File: config.mk
export PLATFORM = asap7
export DESIGN_NAME = tx_sequencer_flat
export DESIGN_NICKNAME = d
export VERILOG_FILES = /design/src/rtl/tx_sequencer_if.sv /design/src/rtl/tx_sequencer.sv /design/src/flat_wrapper.sv
export SDC_FILE = /design/constraint.sdc
export NUM_CORES = 1
export LEC_CHECK = 0
export BUFFER_PORTS_ARGS = -buffer_cell BUFx2_ASAP7_75t_R
export CORE_AREA = 1 1 6.8 7
export CORNER = TC
export DETAILED_ROUTE_END_ITERATION = 16
export DIE_AREA = 0 0 7.8 8
export HOLD_SLACK_MARGIN = 8.0
export PLACE_DENSITY_LB_ADDON = 0.2
export SLEW_MARGIN = 30
export SYNTH_ARGS = -nofsm -noshare
export SYNTH_HDL_FRONTEND = slang
export SYNTH_SLANG_ARGS = --single-unit
File: constraint.sdc
# times in ps, capacitances in fF
create_clock -name clock -period 360 [get_ports clock]
set_clock_uncertainty 15 [all_clocks]
set_input_delay 54 -clock clock [delete_from_list [all_inputs] [get_ports clock]]
set_output_delay 54 -clock clock [all_outputs]
set_load 2 [all_outputs]
File: src/rtl/tx_sequencer_if.sv
// Requester/sequencer bundle for the Tx opcode sequencer.
// The requester drives job controls; the sequencer drives status and Tx.
interface tx_sequencer_if #(
    parameter int SHIFT_W = 3
);
    logic               start;
    logic [SHIFT_W-1:0] shift_count;
    logic               abort;
    logic [1:0]         Tx;
    logic               busy;
    logic               done;
    logic [4:0]         etapa;
    logic [2:0]         load_idx;

    modport master (
        output start, shift_count, abort,
        input  Tx, busy, done, etapa, load_idx
    );

    modport slave (
        input  start, shift_count, abort,
        output Tx, busy, done, etapa, load_idx
    );
endinterface

File: src/rtl/tx_sequencer.sv
// Job sequencer driving the 2-bit Tx opcode bus of the register/memory
// datapath: CLEAR, a LOAD burst, N SHIFTLs, then back to HOLD.
module tx_sequencer #(
    parameter int LOAD_WORDS = 3,
    parameter int SHIFT_W    = 3
) (
    input  logic clock,
    input  logic reset_n,
    tx_sequencer_if.slave bus
);
    localparam logic [1:0] OP_RESET  = 2'b00;
    localparam logic [1:0] OP_LOAD   = 2'b01;
    localparam logic [1:0] OP_HOLD   = 2'b10;
    localparam logic [1:0] OP_SHIFTL = 2'b11;
    localparam logic [2:0] LAST_IDX  = 3'(LOAD_WORDS - 1);

    typedef enum logic [2:0] {
        IDLE, CLEAR, LOAD, SHIFT, DONE, ABORT
    } state_t;

    state_t             state, nxt;
    logic [SHIFT_W-1:0] sh_lat, sh_lat_n;
    logic [SHIFT_W-1:0] rem, rem_n;
    logic [2:0]         idx_n;
    logic [4:0]         et_n;
    logic [1:0]         tx_n;
    logic               busy_n;
    logic               done_n;

    always_ff @(posedge clock) begin
        if (!reset_n) begin
            state        <= IDLE;
            sh_lat       <= '0;
            rem          <= '0;
            bus.Tx       <= OP_HOLD;
            bus.busy     <= 1'b0;
            bus.done     <= 1'b0;
            bus.etapa    <= 5'd0;
            bus.load_idx <= 3'd0;
        end else begin
            state        <= nxt;
            sh_lat       <= sh_lat_n;
            rem          <= rem_n;
            bus.Tx       <= tx_n;
            bus.busy     <= busy_n;
            bus.done     <= done_n;
            bus.etapa    <= et_n;
            bus.load_idx <= idx_n;
        end
    end

    always_comb begin
        nxt      = state;
        sh_lat_n = sh_lat;
        rem_n    = rem;
        idx_n    = 3'd0;
        unique case (state)
            IDLE: begin
                if (bus.start) begin
                    nxt      = CLEAR;
                    sh_lat_n = bus.shift_count;
                end
            end
            DONE: begin
                if (bus.start) begin
                    nxt      = CLEAR;
                    sh_lat_n = bus.shift_count;
                end else begin
                    nxt = IDLE;
                end
            end
            CLEAR: nxt = bus.abort ? ABORT : LOAD;
            LOAD: begin
                if (bus.abort) begin
                    nxt = ABORT;
                end else if (bus.load_idx == LAST_IDX) begin
                    if (sh_lat != '0) begin
                        nxt   = SHIFT;
                        rem_n = sh_lat;
                    end else begin
                        nxt = DONE;
                    end
                end else begin
                    idx_n = bus.load_idx + 3'd1;
                end
            end
            SHIFT: begin
                if (bus.abort) begin
                    nxt = ABORT;
                end else if (rem == SHIFT_W'(1)) begin
                    nxt = DONE;
                end else begin
                    rem_n = rem - SHIFT_W'(1);
                end
            end
            ABORT: nxt = IDLE;
            default: nxt = IDLE;
        endcase
    end

    // Outputs decode the next state so they align with the state register.
    always_comb begin
        tx_n   = OP_HOLD;
        busy_n = 1'b0;
        done_n = 1'b0;
        et_n   = bus.etapa;
        unique case (nxt)
            CLEAR: begin
                tx_n   = OP_RESET;
                busy_n = 1'b1;
                et_n   = 5'd1;
            end
            LOAD: begin
                tx_n   = OP_LOAD;
                busy_n = 1'b1;
            end
            SHIFT: begin
                tx_n   = OP_SHIFTL;
                busy_n = 1'b1;
            end
            ABORT: begin
                tx_n   = OP_RESET;
                busy_n = 1'b1;
            end
            DONE:    done_n = 1'b1;
            default: tx_n   = OP_HOLD;
        endcase
        if (nxt == LOAD || nxt == SHIFT || nxt == ABORT) begin
            if (bus.etapa != 5'd31) et_n = bus.etapa + 5'd1;
        end
    end
endmodule

File: src/flat_wrapper.sv
// flat-port wrapper written by rule: the top's interface ports become plain ports
module tx_sequencer_flat 
#(
    parameter int LOAD_WORDS = 3,
    parameter int SHIFT_W    = 3
)
  (clock, reset_n, bus_start, bus_shift_count, bus_abort, bus_Tx, bus_busy, bus_done, bus_etapa, bus_load_idx);
  tx_sequencer_if #(.SHIFT_W(SHIFT_W)) bus_i ();
  input  logic clock;
  input  logic reset_n;
  input wire logic [$bits(bus_i.start)-1:0] bus_start;
  input wire logic [$bits(bus_i.shift_count)-1:0] bus_shift_count;
  input wire logic [$bits(bus_i.abort)-1:0] bus_abort;
  output wire logic [$bits(bus_i.Tx)-1:0] bus_Tx;
  output wire logic [$bits(bus_i.busy)-1:0] bus_busy;
  output wire logic [$bits(bus_i.done)-1:0] bus_done;
  output wire logic [$bits(bus_i.etapa)-1:0] bus_etapa;
  output wire logic [$bits(bus_i.load_idx)-1:0] bus_load_idx;
  assign bus_i.start = bus_start;
  assign bus_i.shift_count = bus_shift_count;
  assign bus_i.abort = bus_abort;
  assign bus_Tx = bus_i.Tx;
  assign bus_busy = bus_i.busy;
  assign bus_done = bus_i.done;
  assign bus_etapa = bus_i.etapa;
  assign bus_load_idx = bus_i.load_idx;
  tx_sequencer #(.LOAD_WORDS(LOAD_WORDS), .SHIFT_W(SHIFT_W)) u_core (.clock(clock), .reset_n(reset_n), .bus(bus_i));
endmodule
## Yosys cells after proc, flatten, opt, wreduce, memory -nomap -nowiden

Cells that the tools add are included.

- RAM bits: 0
- Bits in latches: 0
- Register bits after elaboration: 21
- Memories kept: 0
- Memory bits (read-only): 0

- Magnitude comparators: 0
- Divide/modulo/power cells: 0
- Shift operators: 0
- $mul: 0
- Equal/unequal tests: 17
- Reductions and logical operators: 11
- Add/subtract/negate cells: 3
- Multiplexer cells: 21
- Bitwise gates (word level): 2

Operators by type and width:

| kind | number |
|---|---|
| $mux W3 | 12 |
| $eq A3 B2 Y1 const B | 5 |
| $mux W5 | 3 |
| $pmux W3 S5 | 1 |
| $eq A3 B1 Y1 const B | 3 |
| $eq A3 B3 Y1 const B | 3 |
| $reduce_or A4 Y1 | 2 |
| $ne A2 B2 Y1 const B | 3 |
| $pmux W2 S3 | 1 |
| $pmux W3 S2 | 1 |
| $reduce_and A6 Y1 | 1 |
| $add A5 B1 Y5 const B | 1 |
| $ne A5 B5 Y1 const B | 1 |
| $ne A2 B1 Y1 const B | 2 |
| $reduce_or A2 Y1 | 2 |
| $add A3 B1 Y3 const B | 1 |
| $logic_not A3 Y1 | 1 |
| $mux W1 | 3 |
| $reduce_bool A3 Y1 | 1 |
| $sub A3 B1 Y3 const B | 1 |
| $logic_or A1 B1 Y1 | 2 |
| $not A1 Y1 | 2 |
| $reduce_and A2 Y1 | 1 |
| $reduce_bool A2 Y1 | 1 |

## Depth between registers and ports, before layout

- Depth in word-level cells: 9
- Depth in mapped cells: 7

## Least setup slack after synthesis

Ideal clock, no wire load.

- Path kind: flip-flop to flip-flop
- Start: reg u_core.state[0]
- End: reg u_core.rem[0]
- Library setup time: 19.8 ps
- Clock period less this slack: 277.8 ps
- Data required time: 325.2 ps
- Path slack: 82.2 ps
- Arrival: 243.0 ps
- Cell stages (with the launch flop): 8
- Cell sequence: DFFHQNx1 -> AND2x2 -> OA21x2 -> AO32x1 -> BUFx6f -> BUFx12f -> AOI21x1 -> OA31x2

- Longest elaborated chain between the ends: 3
- Elaborated cells on any way between the ends: 10
- Those cells by class: 7 x eq/ne; 1 x mux; 2 x reduce/logical

RTL lines:

| element | line | source |
|---|---|---|
| start, declared | tx_sequencer.sv:21 | `state_t state, nxt;` |
| start signal, assigned | tx_sequencer.sv:41 | `state <= nxt;` |
| $eq A3 B2 Y1 | tx_sequencer.sv:57 | `unique case (state)` |
| $ne A2 B2 Y1 (no line) (tied with other cells) | - |  |
| $reduce_and A6 Y1 (no line) | - |  |
| end signal, assigned | tx_sequencer.sv:43 | `rem <= rem_n;` |
| end, declared | tx_sequencer.sv:23 | `logic [SHIFT_W-1:0] rem, rem_n;` |

Several ways; a longest one is shown, not always the timed one.
A chain may end at the register's enable or synchronous reset.

## Final worst setup path

- Start: reg u_core.state[1]
- End: reg u_core.rem[0]

Same word-level chain as after synthesis.

==> run metrics <==
DRT iter0 DRCs=14; via/cell ratio=6.24; Net Count, Synth=143; CTS Buf Count=3; CP max-delay cell=DFFHQNx1; WP data arrival=326 ps; Comb pwr share=22.0%; HP Class=input port to flip-flop; startpoint types=flip-flop; required time worst endpoint=385 ps; clock sink total=21; post-DP HPWL=207 um; largest net degree at the start of global routing=20; Clk pin slew, worst setup/hold paths=35 ps; RSZ-0062 raised after global routing=false; sequential fraction of the synthesis area=34.9%; Tightest Pin Transition=70.0 ps; Psw=0.0413 mW; Worst-Skew Late Latency=48 ps; Sequential Power Share=55.7%; crit path kind=flip-flop to flip-flop; share of cells above drive strength 1=42.1%; Simple-Gate Fraction of Synth Area=32.0%; die width=7.80 um; num ports=19; Synth Register Bits=21; per-cell routed wire length=1.40 um; first-pass GRT wire length=458 um; period utilisation layout=83.6%; Remaining DRCs=0; Max IR drop VDD=5.61 mV; Fmax=3.32 GHz; num rows=21; PD cells=7230 nW/um^2; syn_area_per_cell=0.129 um^2; Main synth FF type=DFFHQNx1; main combinational cell family by area after synthesis=simple AND/OR/NAND/NOR gates; outcome=finished clean; complex-gate fraction of the synthesized area=20.0%; area share of xor/xnor cells in the synthesized design=2.74%; most frequent cells in the layout=BUFx2 (22), DFFHQNx1 (21), INVx1 (18); Area Growth Syn to Fin=11.7%; slew margin rel.=78.1%; most common cell after layout, fill and taps aside=BUFx2; Clock Tree Root=BUFx2; CP Max Fanout=19; die area=62.4 um^2; leak pwr=17.2 nW; total routed wirelength=272 um; Setup TNS Final=0 ps; Die Ht=8 um; Synth Cell Area=17.6 um^2; cell-internal power=0.101 mW; CTS tree=built; final net count=160; 1st-pass router iterations=2; net switching share of the total power=29.1%; MaxCap Viol Count=0; post-cts resize count=0; Hold Fails Final Rpt=0; Clock power frac=22.3%; critical path's largest stage delay=75 ps; worst-path cell chain=INVx1 > AND4x1 > AO32x1 > BUFx3 > AND4x1 > OA31x2; Netlist cell types=33; Yosys warning total=1; post-route ant nets=0; H-tree levels=1; asr flop ratio synth=0%; final slew viol count=0; Gate Count Post-Synth=136; cts hold-fix bufs=0; pre-CTS setup slack=60.4 ps; GRT overflow=0; CP most frequent cell=AND4x1; vias in the first global route=1,150; core box area=32.5 um^2; postcts setup bufs=0; setup slack after layout=59.0 ps; Layout fillers=166; via count=1,211; min Tclk post-route=301 ps; Max Root-Sink Buffers=2; Starting Density=54.1%; Worst Setup End Kind=flip-flop; count of final setup violators=0; Adder-Cell Fraction of Synth Area=0%; Port Buffers=18; Placer Congestion=0.479; gr usage total=5.64%; Diodes inserted=0
[logic make-up (layout without fill, tap and decap cells)]
logic type / Yosys count / after routing
simple gates: 54 / 54
compound gates: 30 / 30
buf+inv: 28 / 44
flops: 21 / 21
xor+xnor: 3 / 3
[cells in the mapped netlist, drive strengths merged (3+ instances only)]
cell	instances	area, um^2
AND2	10	0.933
AND3	7	0.627
AND4	5	0.510
AO21	6	0.525
BUF	7	0.860
DFFHQN	21	6.12
INV	21	0.962
NAND2	10	0.991
NOR2	3	0.262
NOR3	3	0.481
OA21	7	0.714
OA211	9	1.05
OR3	7	0.612
OR4	4	0.408
[worst paths after layout]
path,from,end,slack (ps),cells past startpoint
worst max-delay path,u_core.state[1]$_SDFF_PN0_,u_core.rem[0]$_SDFFE_PN0P_,59,6
worst min-delay path,bus_shift_count[0],u_core.sh_lat[0]$_SDFFE_PN0P_,17,2
worst max register to register,u_core.state[1]$_SDFF_PN0_,u_core.rem[0]$_SDFFE_PN0P_,59,6
worst min register to register,u_core.bus.load_idx[0]$_SDFF_PP0_,u_core.bus.load_idx[0]$_SDFF_PP0_,64,1
[critical path: cells and delay by family (launching register included)]
| family | cells | cell delay [ps] |
|---|---|---|
| buffers and inverters | 2 | 68 |
| flip-flops | 1 | 75 |
| AO/OA/AOI/OAI | 2 | 53 |
| AND/OR/NAND/NOR | 2 | 75 |
[per-layer routing]
| layer | track usage (%) | vias to the layer above | wire [um] |
|---|---|---|---|
| M7 | 0 | - | 0 |
| M6 | 0 | 0 | 0 |
| M5 | 1.99 | 0 | 6 |
| M4 | 2.85 | 10 | 30 |
| M3 | 11.7 | 67 | 138 |
| M2 | 11.0 | 635 | 96 |
| M1 | - | 499 | - |
[through the flow]
step           instances  total power [mW]  hold slack [ps]  util, %  cell area (um^2)
3_5_place_dp         190             0.113             65.1     59.5              19.3
5_1_grt              194             0.146             14.1     60.4              19.6
3_3_place_gp         190             0.113             64.2     59.5              19.3
6_report             194             0.142             17.4     60.4              19.6
2_1_floorplan        136             0.111             58.4        -              17.6
4_1_cts              194             0.143             16.5     60.4              19.6
[sequential cells by signal, summed over array words and instances (netlist names)]
name,cells
u_core.rem,3
u_core.state,3
u_core.bus.load_idx,3
u_core.bus.busy,1
u_core.bus.done,1
u_core.bus.Tx,2
u_core.sh_lat,3
u_core.bus.etapa,5
[power groups by stage]
stage	Clock, mW	Combinational [mW]	Sequential (mW)
4_1_cts	0.0323	0.0313	0.0789
5_1_grt	0.0342	0.0327	0.0793
2_1_floorplan	0	0.0293	0.0814
3_5_place_dp	0	0.0312	0.0820
3_3_place_gp	0	0.0309	0.0819
6_report	0.0317	0.0312	0.0789
[cell type report]
cell class              count  area (um^2)  area share (%)
clock buffers               4        0.292            1.49
inverters                  21        0.962            4.91
flip-flops and latches     21         6.12            31.2
repair buffers             19         1.40            7.14
well taps                  42         1.22            6.25
multi-input cells          87         9.61            49.0
Note: power is estimated with default switching activity, not from simulation.
